**src/rtl/pio_sm_ctrl.sv**
```systemverilog
// ---------------------------------------------------------------------------
// pio_sm_ctrl
//
// Host-facing control block for a bank of PIO state machines. It holds the
// per-machine enable, restart pulse and clock divisor, the shared IRQ flags
// and the IRQ mask. It can also inject one host "immediate" instruction into
// a single machine at a time, using a small IDLE/ISSUE/DONE handshake.
//
// Optional feature macro: PIO_SM_CTRL_EXEC_EN
//   defined     -> EXEC register and injection FSM are present
//   not defined -> sm_imm/imm_instr tie to 0, EXEC writes are ignored,
//                  EXEC and STATUS busy/EXEC_OVF read 0
//
// Ports
//   clk, reset     system clock; synchronous active-high reset
//   wr_en/addr/data  host register write (word address 0..7)
//   rd_addr/rd_data  host register read, rd_data registered (1-cycle latency)
//   sm_penable     per-machine divided-clock enable
//   sm_stalled     per-machine stall indication
//   irq_set/clr    OR of machine IRQ set/clear strobes
//   sm_en          machine enable (CTRL EN, forced on while injecting)
//   sm_restart     one-cycle restart pulse per machine
//   sm_div         packed 24-bit divisors, machine n at [24n+23:24n]
//   sm_imm         immediate-instruction select, one-hot
//   imm_instr      instruction being injected
//   irq_flags      shared IRQ flags
//   irq_out        host interrupt, |(irq_flags[3:0] & IRQ_MASK)
//
// Register map
//   0 CTRL    [3:0] EN, [7:4] RESTART (write-1 pulse, reads 0)
//   1 IRQ     [7:0] flags (W1C), [11:8] IRQ_MASK
//   2 EXEC    [15:0] instr, [17:16] target
//   3 STATUS  [0] busy, [7:4] sm_stalled, [8] EXEC_OVF (W1C)
//   4..7      CLKDIV_n [23:0]
// ---------------------------------------------------------------------------
module pio_sm_ctrl #(
    parameter int NUM_SM = 4
) (
    input  logic                 clk,
    input  logic                 reset,
    input  logic                 wr_en,
    input  logic [2:0]           wr_addr,
    input  logic [31:0]          wr_data,
    input  logic [2:0]           rd_addr,
    output logic [31:0]          rd_data,
    input  logic [NUM_SM-1:0]    sm_penable,
    input  logic [NUM_SM-1:0]    sm_stalled,
    input  logic [7:0]           irq_set,
    input  logic [7:0]           irq_clr,
    output logic [NUM_SM-1:0]    sm_en,
    output logic [NUM_SM-1:0]    sm_restart,
    output logic [24*NUM_SM-1:0] sm_div,
    output logic [NUM_SM-1:0]    sm_imm,
    output logic [15:0]          imm_instr,
    output logic [7:0]           irq_flags,
    output logic                 irq_out
);

    localparam logic [2:0] A_CTRL   = 3'd0;
    localparam logic [2:0] A_IRQ    = 3'd1;
    localparam logic [2:0] A_EXEC   = 3'd2;
    localparam logic [2:0] A_STATUS = 3'd3;

    // -----------------------------------------------------------------------
    // Write decode
    // -----------------------------------------------------------------------
    logic wr_ctrl, wr_irq, wr_exec, wr_status;

    assign wr_ctrl   = wr_en && (wr_addr == A_CTRL);
    assign wr_irq    = wr_en && (wr_addr == A_IRQ);
    assign wr_exec   = wr_en && (wr_addr == A_EXEC);
    assign wr_status = wr_en && (wr_addr == A_STATUS);

    // -----------------------------------------------------------------------
    // Configuration / flag registers
    // -----------------------------------------------------------------------
    logic [NUM_SM-1:0]       en_q, en_d;
    logic [NUM_SM-1:0]       restart_q, restart_d;
    logic [NUM_SM-1:0][23:0] div_q, div_d;
    logic [3:0]              mask_q, mask_d;
    logic [7:0]              flags_q, flags_d;
    logic [31:0]             rd_data_q, rd_data_d;

    always_comb begin
        en_d      = en_q;
        mask_d    = mask_q;
        div_d     = div_q;
        restart_d = '0;
        if (wr_ctrl) begin
            en_d      = wr_data[NUM_SM-1:0];
            restart_d = wr_data[4 +: NUM_SM];
        end
        if (wr_irq) begin
            mask_d = wr_data[11:8];
        end
        for (int n = 0; n < NUM_SM; n++) begin
            if (wr_en && (wr_addr == 3'(4 + n))) begin
                div_d[n] = wr_data[23:0];
            end
        end
        // Set wins over both the host W1C and the machine clear strobes.
        flags_d = (flags_q & ~(wr_irq ? wr_data[7:0] : 8'd0) & ~irq_clr) | irq_set;
    end

    always_ff @(posedge clk) begin
        if (reset) begin
            en_q      <= '0;
            restart_q <= '0;
            div_q     <= {NUM_SM{24'd1}};
            mask_q    <= '0;
            flags_q   <= '0;
            rd_data_q <= '0;
        end else begin
            en_q      <= en_d;
            restart_q <= restart_d;
            div_q     <= div_d;
            mask_q    <= mask_d;
            flags_q   <= flags_d;
            rd_data_q <= rd_data_d;
        end
    end

    // -----------------------------------------------------------------------
    // Immediate-instruction injection
    // -----------------------------------------------------------------------
    logic [NUM_SM-1:0] imm_sel;
    logic [15:0]       imm_word;
    logic              busy;
    logic              exec_ovf;
    logic [31:0]       exec_rd;

`ifdef PIO_SM_CTRL_EXEC_EN
    typedef enum logic [1:0] {
        S_IDLE  = 2'd0,
        S_ISSUE = 2'd1,
        S_DONE  = 2'd2
    } state_e;

    state_e            state_q, state_d;
    logic [15:0]       instr_q, instr_d;
    logic [1:0]        tgt_q, tgt_d;
    logic              ovf_q, ovf_d;
    logic [NUM_SM-1:0] tgt_oh;
    logic              tgt_ok;
    logic              go;
    logic              abort;

    assign tgt_oh = NUM_SM'(1) << tgt_q;
    assign tgt_ok = ({30'd0, wr_data[17:16]} < 32'(NUM_SM));
    // Injection completes on the first penable where the target is not stalled.
    assign go     = |(sm_penable & ~sm_stalled & tgt_oh);
    // Restarting the target machine cancels a pending injection.
    assign abort  = wr_ctrl && |(wr_data[4 +: NUM_SM] & tgt_oh);

    // State register
    always_ff @(posedge clk) begin
        if (reset) begin
            state_q <= S_IDLE;
            instr_q <= '0;
            tgt_q   <= '0;
            ovf_q   <= 1'b0;
        end else begin
            state_q <= state_d;
            instr_q <= instr_d;
            tgt_q   <= tgt_d;
            ovf_q   <= ovf_d;
        end
    end

    // Next-state logic
    always_comb begin
        state_d = state_q;
        instr_d = instr_q;
        tgt_d   = tgt_q;
        ovf_d   = ovf_q & ~(wr_status && wr_data[8]);
        case (state_q)
            S_IDLE: begin
                if (wr_exec) begin
                    if (tgt_ok) begin
                        state_d = S_ISSUE;
                        instr_d = wr_data[15:0];
                        tgt_d   = wr_data[17:16];
                    end else begin
                        ovf_d = 1'b1;
                    end
                end
            end
            S_ISSUE: begin
                if (wr_exec) ovf_d = 1'b1;
                if (abort) begin
                    state_d = S_IDLE;
                end else if (go) begin
                    state_d = S_DONE;
                end
            end
            S_DONE: begin
                if (wr_exec) ovf_d = 1'b1;
                state_d = S_IDLE;
            end
            default: state_d = S_IDLE;
        endcase
    end

    // Output logic
    always_comb begin
        imm_sel  = '0;
        imm_word = '0;
        if (state_q == S_ISSUE) begin
            imm_sel  = tgt_oh;
            imm_word = instr_q;
        end
    end

    assign busy     = (state_q != S_IDLE);
    assign exec_ovf = ovf_q;
    assign exec_rd  = {16'd0, instr_q};
`else
    assign imm_sel  = '0;
    assign imm_word = '0;
    assign busy     = 1'b0;
    assign exec_ovf = 1'b0;
    assign exec_rd  = '0;
`endif

    // -----------------------------------------------------------------------
    // Read mux (registered)
    // -----------------------------------------------------------------------
    always_comb begin
        rd_data_d = '0;
        case (rd_addr)
            A_CTRL:   rd_data_d = {28'd0, 4'(en_q)};
            A_IRQ:    rd_data_d = {20'd0, mask_q, flags_q};
            A_EXEC:   rd_data_d = exec_rd;
            A_STATUS: rd_data_d = {23'd0, exec_ovf, 4'(sm_stalled), 3'd0, busy};
            default: begin
                for (int n = 0; n < NUM_SM; n++) begin
                    if (rd_addr == 3'(4 + n)) rd_data_d = {8'd0, div_q[n]};
                end
            end
        endcase
    end

    // Not every write-data bit maps to a register field.
    logic unused_ok;
    assign unused_ok = ^{wr_data, sm_penable, sm_stalled};

    // -----------------------------------------------------------------------
    // Outputs
    // -----------------------------------------------------------------------
    // The injection force-enable overrides a concurrent EN clear.
    assign sm_en      = en_q | imm_sel;
    assign sm_restart = restart_q;
    assign sm_div     = div_q;
    assign sm_imm     = imm_sel;
    assign imm_instr  = imm_word;
    assign irq_flags  = flags_q;
    assign irq_out    = |(flags_q[3:0] & mask_q);
    assign rd_data    = rd_data_q;

endmodule

```
**config.mk**
```make
export PLATFORM = asap7
export DESIGN_NAME = pio_sm_ctrl
export DESIGN_NICKNAME = d
export VERILOG_FILES = /design/src/rtl/pio_sm_ctrl.sv
export SDC_FILE = /design/constraint.sdc
export NUM_CORES = 1
export LEC_CHECK = 0
export BUFFER_PORTS_ARGS = -buffer_cell BUFx4_ASAP7_75t_R
export CORE_MARGIN = 1
export CORE_UTILIZATION = 28
export CORNER = WC
export CTS_CLUSTER_DIAMETER = 20
export DETAILED_ROUTE_END_ITERATION = 10
export GPL_TIMING_DRIVEN = 0
export REMOVE_ABC_BUFFERS = 1
export SETUP_SLACK_MARGIN = 15.0
export SLEW_MARGIN = 20
export SYNTH_ARGS = -nofsm -noshare
export SYNTH_HDL_FRONTEND = slang
export SYNTH_SLANG_ARGS = --single-unit
```
**constraint.sdc**
```tcl
# times in ps, capacitances in fF
create_clock -name clk -period 390 [get_ports clk]
set_input_delay 78 -clock clk [delete_from_list [all_inputs] [get_ports clk]]
set_output_delay 78 -clock clk [all_outputs]
set_load 0.5 [all_outputs]
```
==> impl_summary.md, run 1 <==
Place
The estimated wirelength of the detail-placed design is 2080 µm. The number of port buffers is 189. The last weighted congestion value of the routability-driven placer is 0.534. After detailed placement, the total cell area comes to 116 µm².

Timing
The slew at the pin with the worst max-slew slack is 200 ps. The max-slew violation count came to 0. The final cycle utilization of the critical path is 1.05.

The count of endpoints failing hold in the final timing report was 0. The routed design could run at a clock period as short as 408 ps. After routing, the total negative slack on setup checks comes to -32.6 ps.

In this run the tightest slew margin relative to its limit is 0.376. The setup slack after layout is -18.5 ps. Setup repair after global routing could not meet its margin everywhere. The final-layout worst hold slack is 16.7 ps. For this run, the top clock speed supported by timing is 2450 MHz. For the final database, setup skew stands at 8.35 ps.

Setup violations remaining at the end of the flow were counted as 2.

Route
Before antenna repair, the detailed router went through 4 iterations. In the routed layout, each cell is associated on average with a via count of 6.61. Dividing the detail-routed wire length by the instance count gives 2.49 µm. Wires add up to 2890 µm.

The wire length on M3 is 1310 µm. The final antenna-violating net count is 0. The sum of M4 wire segment lengths after detailed routing is 301 µm. For this block, the initial DRC count from the detailed router was 184. For this block, wires on M2 add up to 1190 µm. Detailed routing inserted a total of 7675 vias.

For this run, design rule violations remaining after detail routing come to 0.

Cells and area
The fill cell instance count of the final layout is 1732. In the final design database the tool counted 1073 nets. The final non-filler cell area is 128 µm².

The share of cells above drive strength 1 is 0.482. The area growth from synthesis to final layout is 24.9%. The antenna diode count is 0.

Power and ir drop
The overall power after layout is 865 µW. Across the VDD grid, the largest voltage drop is 3070 µV. Power spread over the standard cell area amounts to 6740 nW/µm². The analysis attributes to cell leakage a power of 1990 nW.

Setup path
The family with the most delay on the worst path is flip-flops. The beginning of the worst register-to-register path is irq_flags[2]. The maximum fanout along the worst path is 2. The combined buffer and inverter count along the critical path is 1. The launching element type of the critical path is a flip-flop.

The arrival time reported for the critical path endpoint is 330 ps. By startpoint and endpoint, the worst setup path is classified as reg -> out. The cell depth of the worst flop-to-flop path is 5. Among all stages on the critical path, the largest delay is contributed by DFFHQNx1. The slack of the worst reg-to-reg path is 92 ps.

The worst setup path is captured at a primary output. Traced cell by cell, the critical path runs through OAI22x1 -> AO221x1 -> BUFx4f. The endpoint identified for the worst register-to-register timing path is rd_data[2]. The delay of the slowest critical-path stage is 96 ps.

Data on the critical path is required at its endpoint by 312 ps. The critical path crosses 3 cells after its start point.

Synth
Synthesis produced a netlist whose cell count is 852. Each instance of the synthesized netlist takes up on average 0.121 µm². The number of warnings reported in the yosys synthesis log is 1. After synthesis, the share of flip-flops with an asynchronous set or reset is 0. For this run, the register share of the synthesized area comes to 0.397. In this run, synthesis produced a sequential element count of 140. In the synthesized netlist the dominant register cell turns out to be DFFHQNx1.

In this run the cell area of the synthesized design comes to 103 µm². The number of different library cells used by synthesis comes to 28.

Floorplan
The number of ports placed on the die boundary is 230. The starting density of the core is 0.285. After floorplanning, the core was sized to cover 361 µm². The floorplan step set the die height to 21.2 µm. The floorplan has 70 rows. In this run the horizontal extent of the chip is 21.2 µm. The die covers 448 µm².

Min path
The worst hold path begins at wr_data[15]. The worst hold path was traced through 2 stages. The class of the tightest hold or removal check is in -> reg. The worst hold endpoint is sm_div[39].

Global routing
The remaining global-route overflow is 0. The global-route wire length before repair is 4120 µm. The number of global-route vias before repair was 6788. The largest net degree at the start of global routing is 45. For this run, the total global-route usage over all layers was measured as 0.0762.

CTS
The number of sinks driven by the clock tree is 140. The clock transition time at the flip-flop clock pins of the worst setup and hold paths is 25 ps. CTS built an H-tree with a depth of 4. The number of buffers on the longest clock path is 2. In this run the clock root is driven by a BUFx4. TritonCTS built the clock tree. The number of CTS-inserted buffers is 17. At the later pin of the worst-skew pair, clock insertion delay measures 127 ps.

Outcome
The final reports fail on setup timing. The flow ran to the end, but the final reports show violations.

Run
The number of max-capacitance violations reported is 0.
## flip-flops by register name, summed over array words and instances (netlist names)
register and flops:
sm_div 96, rd_data 24, irq_flags 8, en_q 4
mask_q 4, sm_restart 4
## cell usage in the layout, fill, tap and decap left out, drive strengths merged, types with 4 or more instances in the layout
cell type | Yosys | layout
BUF | 183 | 320
INV | 147 | 152
DFFHQN | 140 | 140
OA211 | 103 | 103
NAND2 | 74 | 74
AO21 | 66 | 66
OAI22 | 31 | 31
TIELO | 1 | 28
OA21 | 21 | 21
OR3 | 18 | 18
AND2 | 15 | 15
OR2 | 10 | 10
AOI211 | 9 | 9
AOI21 | 8 | 8
NOR2 | 4 | 4
OA22 | 4 | 4
## Yosys cell counts (all sizes together), types with 3 or more instances
master | instances | area share
OA22 | 4 | 0.0057
OA211 | 103 | 0.12
AND3 | 3 | 0.0026
DFFHQN | 140 | 0.40
OR4 | 3 | 0.0030
INV | 147 | 0.063
OA21 | 21 | 0.021
BUF | 183 | 0.14
AOI211 | 9 | 0.015
AOI21 | 8 | 0.0091
AND2 | 15 | 0.013
AO22 | 3 | 0.0038
OR2 | 10 | 0.0085
AO32 | 3 | 0.0034
AO21 | 66 | 0.056
NOR2 | 4 | 0.0034
NAND2 | 74 | 0.065
OR3 | 18 | 0.015
OAI22 | 31 | 0.044
## per-stage QoR
step                setup slack (ps)  std cells  utilization
finish                         -18.5       1161        0.355
global route                   -34.3       1161        0.355
CTS                            -27.3       1107        0.344
detailed placement              -231       1053        0.322
global placement                -486       1025        0.311
floorplan                       -179        696            -
## routing by layer
layer  track usage  vias to the layer above  share of wire
M6               0                        0              0
M5          0.0181                        0          0.027
M7               0                        -              0
M1               -                     2966              -
M4          0.0381                      107           0.10
M3           0.142                      506           0.45
M2           0.175                     4096           0.41
## area by class of cell
class | count | area, µm² | share of cell area
sequential | 140 | 40.8 | 0.318
multi-input combinational | 381 | 40.6 | 0.316
timing repair buffer | 292 | 28.6 | 0.223
inverter | 147 | 6.65 | 0.0518
clock buffer | 28 | 5.92 | 0.0461
tap | 140 | 4.08 | 0.0318
tie | 28 | 1.22 | 0.00954
clock inverter | 4 | 0.321 | 0.00250
timing repair inverter | 1 | 0.0875 | 0.000682
## logic make-up (layout without fill, tap and decap cells)
| family | after synthesis | in the layout | synth area share |
|---|---|---|---|
| buffers and inverters | 330 | 472 | 0.208 |
| flip-flops | 140 | 140 | 0.397 |
| other | 1 | 28 | 0.000426 |
| AO/OA/AOI/OAI | 252 | 252 | 0.283 |
| AND/OR/NAND/NOR | 129 | 129 | 0.112 |
## repair_timing
| item | 4_1_cts | 5_1_grt |
|---|---|---|
| endpoints found under the setup margin | 51 | 41 |
| pin swaps | 1 | 1 |
| hold endpoints to repair | 17 | 6 |
| cloned | 1 | 0 |
| hold buffers | 15 | 6 |
| resized for setup | 17 | 7 |
| setup buffers | 6 | 48 |
## worst max-delay path by stage
stage / start / end
after floorplan: reset / rd_data[12]
after global placement: reset / rd_data[23]
after detailed placement: wr_addr[1] / sm_div[62]
after CTS: mask_q[2] / irq_out
after global routing: irq_flags[1] / irq_out
final: irq_flags[2] / irq_out
## power by group
| group | internal (mW) | switching, mW |
|---|---|---|
| Sequential | 0.351 | 0.00795 |
| Combinational | 0.0624 | 0.0520 |
| Clock | 0.252 | 0.139 |
| Total | 0.665 | 0.199 |
No activity file was read; power rests on OpenSTA's default activity.
==> run 2, diff against run 1 <==
--- a/config.mk
+++ b/config.mk
@@ -5,6 +5,7 @@
 export SDC_FILE = /design/constraint.sdc
 export NUM_CORES = 1
 export LEC_CHECK = 0
+export ABC_AREA = 1
 export BUFFER_PORTS_ARGS = -buffer_cell BUFx4_ASAP7_75t_R
 export CORE_MARGIN = 1
 export CORE_UTILIZATION = 28
@@ -12,7 +13,6 @@
 export CTS_CLUSTER_DIAMETER = 20
 export DETAILED_ROUTE_END_ITERATION = 10
 export GPL_TIMING_DRIVEN = 0
-export REMOVE_ABC_BUFFERS = 1
 export SETUP_SLACK_MARGIN = 15.0
 export SLEW_MARGIN = 20
 export SYNTH_ARGS = -nofsm -noshare
==> impl_summary.md, run 2 <==
Outcome
The run finished, with violations left. The final reports fail on setup timing.

CTS
TritonCTS built the clock tree. Clock-pin slew was measured on the worst setup and hold paths at 24 ps. The number of buffers on the longest clock path is 2. The H-tree generated during clock tree synthesis spans 4 levels. The number of sinks driven by the clock tree is 140. Clock tree synthesis selected as its root buffer the cell BUFx4. The number of CTS-inserted buffers is 17. The later pin in the worst-skew pair is clocked with a latency of 127 ps.

Floorplan
The floorplan die area is 448 µm². For this configuration, the core starts out at a cell density of 0.285. The height of the die is 21.2 µm. The core outline area is 361 µm². In this run the count of I/O pins placed on the die edge is 230. The number of standard-cell rows in the floorplan is 70.

The die is 21.2 µm wide.

Timing
The normalized max-slew margin is 0.565. In the post-route analysis, the smallest setup slack over all paths is -39.1 ps. The slew at the pin with the worst max-slew slack is 139 ps. The max-slew violation count was 0. The aggregate negative setup slack is -62.0 ps. Dividing the final minimum period by the clock period gives 1.10. Based on the critical path, the design can be clocked at up to 2330 MHz. Setup violations remaining at the end of the flow were counted as 2.

The post-route minimum period is 429 ps. The final clock skew is 7.25 ps. The count of endpoints failing hold in the final timing report is 0. Setup repair after global routing could not meet its margin everywhere.

Power and ir drop
Power spread over the standard cell area amounts to 6120 nW/µm². The maximum ir drop on the vdd rail is 2700 µV. The fraction of power spent switching nets is 0.255.

The fraction of power consumed by combinational cells is 0.148. For this design the static power due to leakage is 2080 nW. The relative contribution of the clock network to total power is 0.442.

The internal power contribution is 649 µW. Summed over all nets, the switching power comes to 223 µW. The overall power after layout is 874 µW. The share of total power dissipated in sequential elements is 0.410.

Cells and area
Once layout is complete, the utilization of the core stands at 0.395. The area growth from synthesis to final layout is 38.7%. The antenna diode count is 0. The final instance count without filler cells is 1339. The final non-filler cell area is 143 µm². Leaving out fill and tap cells, the most frequent cells in the layout are BUFx4, BUFx2, INVx1. The number of nets in the layout is 1251. Of the cells placed in the final design, the portion with a size suffix greater than 1 is 0.384.

The library cell used most frequently in the layout, excluding fill and tap cells, is BUFx4. The flip-flop count of the largest register, all copies and words added is 96.

Run
The number of max-capacitance violations reported is 0.

Setup path
The maximum fanout along the worst path is 2. The slowest stage of the critical path is the DFFHQNx1 cell. The worst setup path is launched from a flip-flop. In this run the register-to-register setup slack is 91 ps. The signal on the critical path passes through INVx2 -> AO22x2 -> OR3x1 -> BUFx4f. Counting cells, the worst reg-to-reg path comes to 7. The nature of the critical path endpoint is a primary output. For this run, the slowest stage of the critical path takes 86 ps. The required arrival time at the worst endpoint is 312 ps.

The start-to-end type of the worst setup path is reg -> out. STA puts the critical path data arrival time at 351 ps.

Min path
The class of the tightest hold or removal check is in -> reg. The worst hold path passes through 3 cells.

Place
Once placement finished, the instance area stood at 127 µm². At the end of routability-driven placement, the weighted congestion stood at 0.545. Buffers placed on the I/O ports in this run total 187.

Detailed placement finished with a half-perimeter wire length of 2380 µm. The number of instances in the placed design is 1191.

Synth
For this run, the number of Yosys warnings is 1. Sorting the synthesized cells by area gives the leading types as DFFHQNx1, NAND2x1, INVx1, AOI21x1, AOI211x1. The average instance in the mapped netlist occupies 0.123 µm². The fraction of post-synthesis cell area in the top cell type by area is 0.397. The number of different library cells in the post-synthesis netlist is 27. In this run, synthesis produced a sequential element count of 140.

The largest total area in the synthesized netlist belongs to DFFHQNx1. The netlist area before placement is 103 µm². The share of synthesized flip-flops with an asynchronous set or reset is 0.

The commonest cells after synthesis are INVx1, DFFHQNx1, NAND2x1. The prevailing post-synth register cell is DFFHQNx1. The number of cells produced by synthesis is 837. The most numerous cell in the Yosys netlist is INVx1. The sequential cell area fraction in the yosys report is 0.397.

Route
The number of DRC violations after detailed-routing iteration 0 is 71. Detailed routing inserted a total of 8326 vias. The total DRC errors in the routed layout is 0.

The detailed-route wire length per cell is 2.40 µm. The final antenna-violating net count is 0. Dividing the detail-routed via count by the number of cells gives 6.22.

Summed over all layers, the routed wires come to 3210 µm. The first-pass iteration count of the detailed router is 4.

Global routing
The total overflow left after global routing is 0. The total global routing track utilization is 0.0847. Entering global routing, the biggest net connects 17 pins.

The global-route wire length before repair is 4500 µm. The number of global-route vias before repair came to 7447.
-- run 2: cell types whose count changed in the layout (fill, tap and decap cells not counted), moves of 21 or more --
cell / change
AO21x1: -42
OA211x2: -103
OAI22x1: -31
AOI211x1: +21
AOI22x1: +36
NOR2x1: +47
INVx2: +25
AND3x1: +52
NAND2x1: +53
AOI21x1: +51
BUFx2: +94
-- run 2: worst paths after layout --
path                                    from           to
worst max register to register  irq_flags[1]   rd_data[1]
worst min register to register    sm_div[24]   sm_div[24]
worst max-delay path            irq_flags[3]      irq_out
worst min-delay path              rd_addr[2]  rd_data[12]
-- run 2: stage by stage --
step,hold WS [ps],setup WS [ps]
5_1_grt,9.26,-53.6
4_1_cts,2.74,-41.5
3_5_place_dp,76.4,-8.65
3_3_place_gp,75.9,-8.27
2_1_floorplan,74.0,74.5
6_report,16.4,-39.1
-- run 2: power groups by stage --
| stage | combinational (mW) | clock (mW) | sequential (mW) |
|---|---|---|---|
| 4_1_cts | 0.122 | 0.386 | 0.359 |
| 5_1_grt | 0.136 | 0.398 | 0.358 |
| 6_report | 0.130 | 0.386 | 0.358 |
| 2_1_floorplan | 0.0675 | 0 | 0.369 |
| 3_3_place_gp | 0.114 | 0 | 0.370 |
| 3_5_place_dp | 0.114 | 0 | 0.370 |
-- run 2: cell families (layout without fill, tap and decap cells) --
logic type,count (synthesis),count (layout),share of synthesized area
and+or+nand+nor,268,268,0.249
buffers and inverters,257,592,0.140
AOI/OAI and AO/OA,171,171,0.213
DFF,140,140,0.397
other,1,28,0.000425
-- run 2: routing by layer --
layer,track usage,wire [µm]
M7,0,0
M6,0,0
M5,0.0262,136
M4,0.0396,331
M3,0.161,1460
M2,0.188,1280
-- run 2: timing repair --
| action | CTS | global route |
|---|---|---|
| endpoints found under the hold margin | 34 | 1 |
| hold buffers | 39 | 1 |
| resized for setup | 6 | 36 |
| pin swaps | 1 | 0 |
| setup endpoints to repair | 7 | 84 |
| setup buffers | 10 | 66 |
-- run 2: critical path, delay by kind of cell (launching register included) --
kind,cells,cell delay [ps]
AND/OR/NAND/NOR,1,44
AO/OA/AOI/OAI,1,42
flip-flops,1,86
buffers and inverters,2,52
-- run 2: area by class of cell --
| cell class | count | area, µm² |
|---|---|---|
| fill | 1829 | 219 |
| multi-input combinational | 439 | 47.6 |
| sequential | 140 | 40.8 |
| timing repair buffer | 303 | 27.8 |
| inverter | 181 | 8.46 |
| buffer | 76 | 6.42 |
| clock buffer | 25 | 5.39 |
| tap | 140 | 4.08 |
| tie | 28 | 1.22 |
| clock inverter | 7 | 0.904 |
==> run 3, diff against run 2 <==
--- a/config.mk
+++ b/config.mk
@@ -13,8 +13,10 @@
 export CTS_CLUSTER_DIAMETER = 20
 export DETAILED_ROUTE_END_ITERATION = 10
 export GPL_TIMING_DRIVEN = 0
+export HOLD_SLACK_MARGIN = 3.0
 export SETUP_SLACK_MARGIN = 15.0
 export SLEW_MARGIN = 20
 export SYNTH_ARGS = -nofsm -noshare
 export SYNTH_HDL_FRONTEND = slang
 export SYNTH_SLANG_ARGS = --single-unit
+export TNS_END_PERCENT = 10
==> impl_summary.md, run 3 (same netlist as run 2, synthesis figures left out) <==
Outcome
The run finished, with violations left. The final reports fail on setup timing.

Power and ir drop
Of the total power, combinational logic draws 0.142. The leakage power summed over all cells is 2030 nW. The relative contribution of the clock network to total power is 0.444. In this run the power density over the cells is 6240 nW/µm². The internal power contribution is 645 µW. The portion of total power attributed to sequential cells is 0.414. The maximum ir drop on the vdd rail is 2680 µV. The net switching component of the power is 221 µW.

The fraction of power spent switching nets is 0.255.

Route
The detailed-route wire length per cell is 2.47 µm. The total DRC errors in the routed layout is 0. The wire length on M3 is 1430 µm.

The sum of M4 wire segment lengths after detailed routing is 323 µm. The wire length on M2 is 1270 µm. The per-cell via count in the routed design is 6.30. The first detailed-routing pass took 4 iterations. The total vias in the final route is 8075.

The detailed router finished its first iteration with 66 violations. The final antenna-violating net count is 0. The overall routed net length is 3160 µm.

Cells and area
The area growth from synthesis to final layout is 35.3%. The core occupancy in the finished layout is 0.385. The net count of the finished layout is 1193. The antenna diode count is 0.

Leaving out fill and tap cells, the most frequent cells in the layout are BUFx4, DFFHQNx1, NAND2x1. Leaving out fill and tap cells, the most frequent cell in the layout is BUFx4. The register with the most flip-flops in the layout has 96 of them. Of the cells placed in the final design, the portion with a size suffix greater than 1 is 0.384.

Timing
Setup repair after global routing could not meet its margin everywhere. Of the available clock period, the critical path in the final layout requires 1.10. The post-route minimum period is 428 ps. Adding up every negative setup slack in the final design gives -70.0 ps. The slew at the pin with the worst max-slew slack is 139 ps. The worst pin sits at a relative slew slack of 0.565. The count of endpoints failing hold in the final timing report came to 0.

The final clock skew is 7.69 ps. The number of failing setup endpoints in the final timing report is 3. The max-slew violation count is 0. The setup slack after layout is -38.0 ps. The timing-limited maximum frequency is 2340 MHz.

Place
The number of port buffers is 187. The last weighted congestion value of the routability-driven placer is 0.545. At the placement stage, the worst setup path has a slack of -8.65 ps. The HPWL after detailed placement is 2380 µm.

Global routing
The largest net degree at the start of global routing is 17. For this run the aggregate overflow at the end of global routing stands at 0. For this run, the total global-route usage over all layers was measured as 0.0846. The number of global-route vias before repair is 7435.

The first global-routing pass estimated 4500 µm of wire.

Floorplan
The floorplan die area is 448 µm². In this run the vertical extent of the chip is 21.2 µm. Measured along the x axis, the die boundary spans 21.2 µm. The initial utilization of the core area, before any placement, comes to 0.285. The number of ports placed on the die boundary is 230. The core outline area is 361 µm². The number of standard-cell rows in the floorplan is 70.

Setup path
STA puts the critical path data arrival time at 350 ps. The delay of the slowest critical-path stage is 85 ps. The standard cell with the maximum stage delay on the critical path is DFFHQNx1. The nature of the critical path endpoint is a primary output. The combined buffer and inverter count along the critical path is 2. The kind of cell with the highest combined delay along the critical path is flip-flops.

Traced cell by cell, the critical path runs through INVx1 -> AO22x2 -> OR3x1 -> BUFx4f. Of all nets on the critical path, the largest fanout is 2. The critical path in this run is classified as reg -> out. At the worst endpoint, the required time is 312 ps.

The worst setup path is launched from a flip-flop.

Min path
In this run the worst hold path is classified as in -> reg.

CTS
The clock tree from TritonCTS is done. The level count of the clock H-tree is 4. The number of sinks driven by the clock tree is 140. No sink is reached through more buffers than the 2 on the longest clock path. The CTS root buffer is BUFx4. The clock transition time at the flip-flop clock pins of the worst setup and hold paths is 24 ps. The worst-skew pair later-pin latency is 127 ps. In this run, CTS created clock tree buffers numbering 17.

Run
The number of max-capacitance violations reported is 0.
## run 3: cell types whose count changed in the layout (fill, tap and decap cells not counted), sizes merged
cell	previous run	this run
BUF	404	346
## run 3: stage by stage
stage	std cells	power (mW)	hold WS, ps	instance area, µm²
after floorplan	864	0.436	74.0	104
after global placement	1191	0.484	75.9	127
after detailed placement	1191	0.484	76.4	127
after CTS	1269	0.866	12.7	137
after global routing	1281	0.888	9.32	139
final	1281	0.868	15.9	139
## run 3: worst reg2reg max path, stage by stage, from the launching register on
cell and delay, ps:
DFFHQNx1 99, BUFx3 44, BUFx2 31, NOR2x1 20, OAI21x1 19, AOI21x1 19
BUFx2 33
## run 3: power by group through the flow
stage / Combinational [mW] / Sequential (mW) / Clock [mW]
final: 0.124 / 0.360 / 0.385
after global routing: 0.130 / 0.360 / 0.398
after CTS: 0.121 / 0.359 / 0.386
after detailed placement: 0.114 / 0.370 / 0
after global placement: 0.114 / 0.370 / 0
after floorplan: 0.0675 / 0.369 / 0
## run 3: area by class of cell
cell class	count	area [µm²]
sequential	140	40.8
inverter	181	8.95
timing repair buffer	245	23.8
tie	28	1.22
buffer	76	6.42
clock inverter	7	0.904
multi-input combinational	439	47.6
clock buffer	25	5.39
tap	140	4.08
fill	1826	222
## run 3: worst paths after layout
path / slack, ps / start / depth (start not counted) / end
setup / recovery: -38 / mask_q[0] / 4 / irq_out
hold / removal: 16 / rd_addr[2] / 3 / rd_data[12]
setup reg to reg: 110 / irq_flags[2] / 6 / irq_flags[2]
hold reg to reg: 78 / sm_div[34] / 1 / sm_div[34]
## run 3: timing repair
action | in CTS | in global routing
cloned | 0 | 0
setup endpoints to repair | 7 | 86
hold buffers | 40 | 0
hold endpoints to repair | 40 | 0
setup buffers | 6 | 12
pin swaps | 1 | 0
resized for setup | 5 | 87
## run 3: layer usage
layer  vias up  track usage  share of wire
M1        3140            -              -
M2        4325        0.188           0.40
M3         492        0.161           0.45
M4         116       0.0395           0.10
M5           2       0.0262          0.045
M6           0            0              0
M7           -            0              0
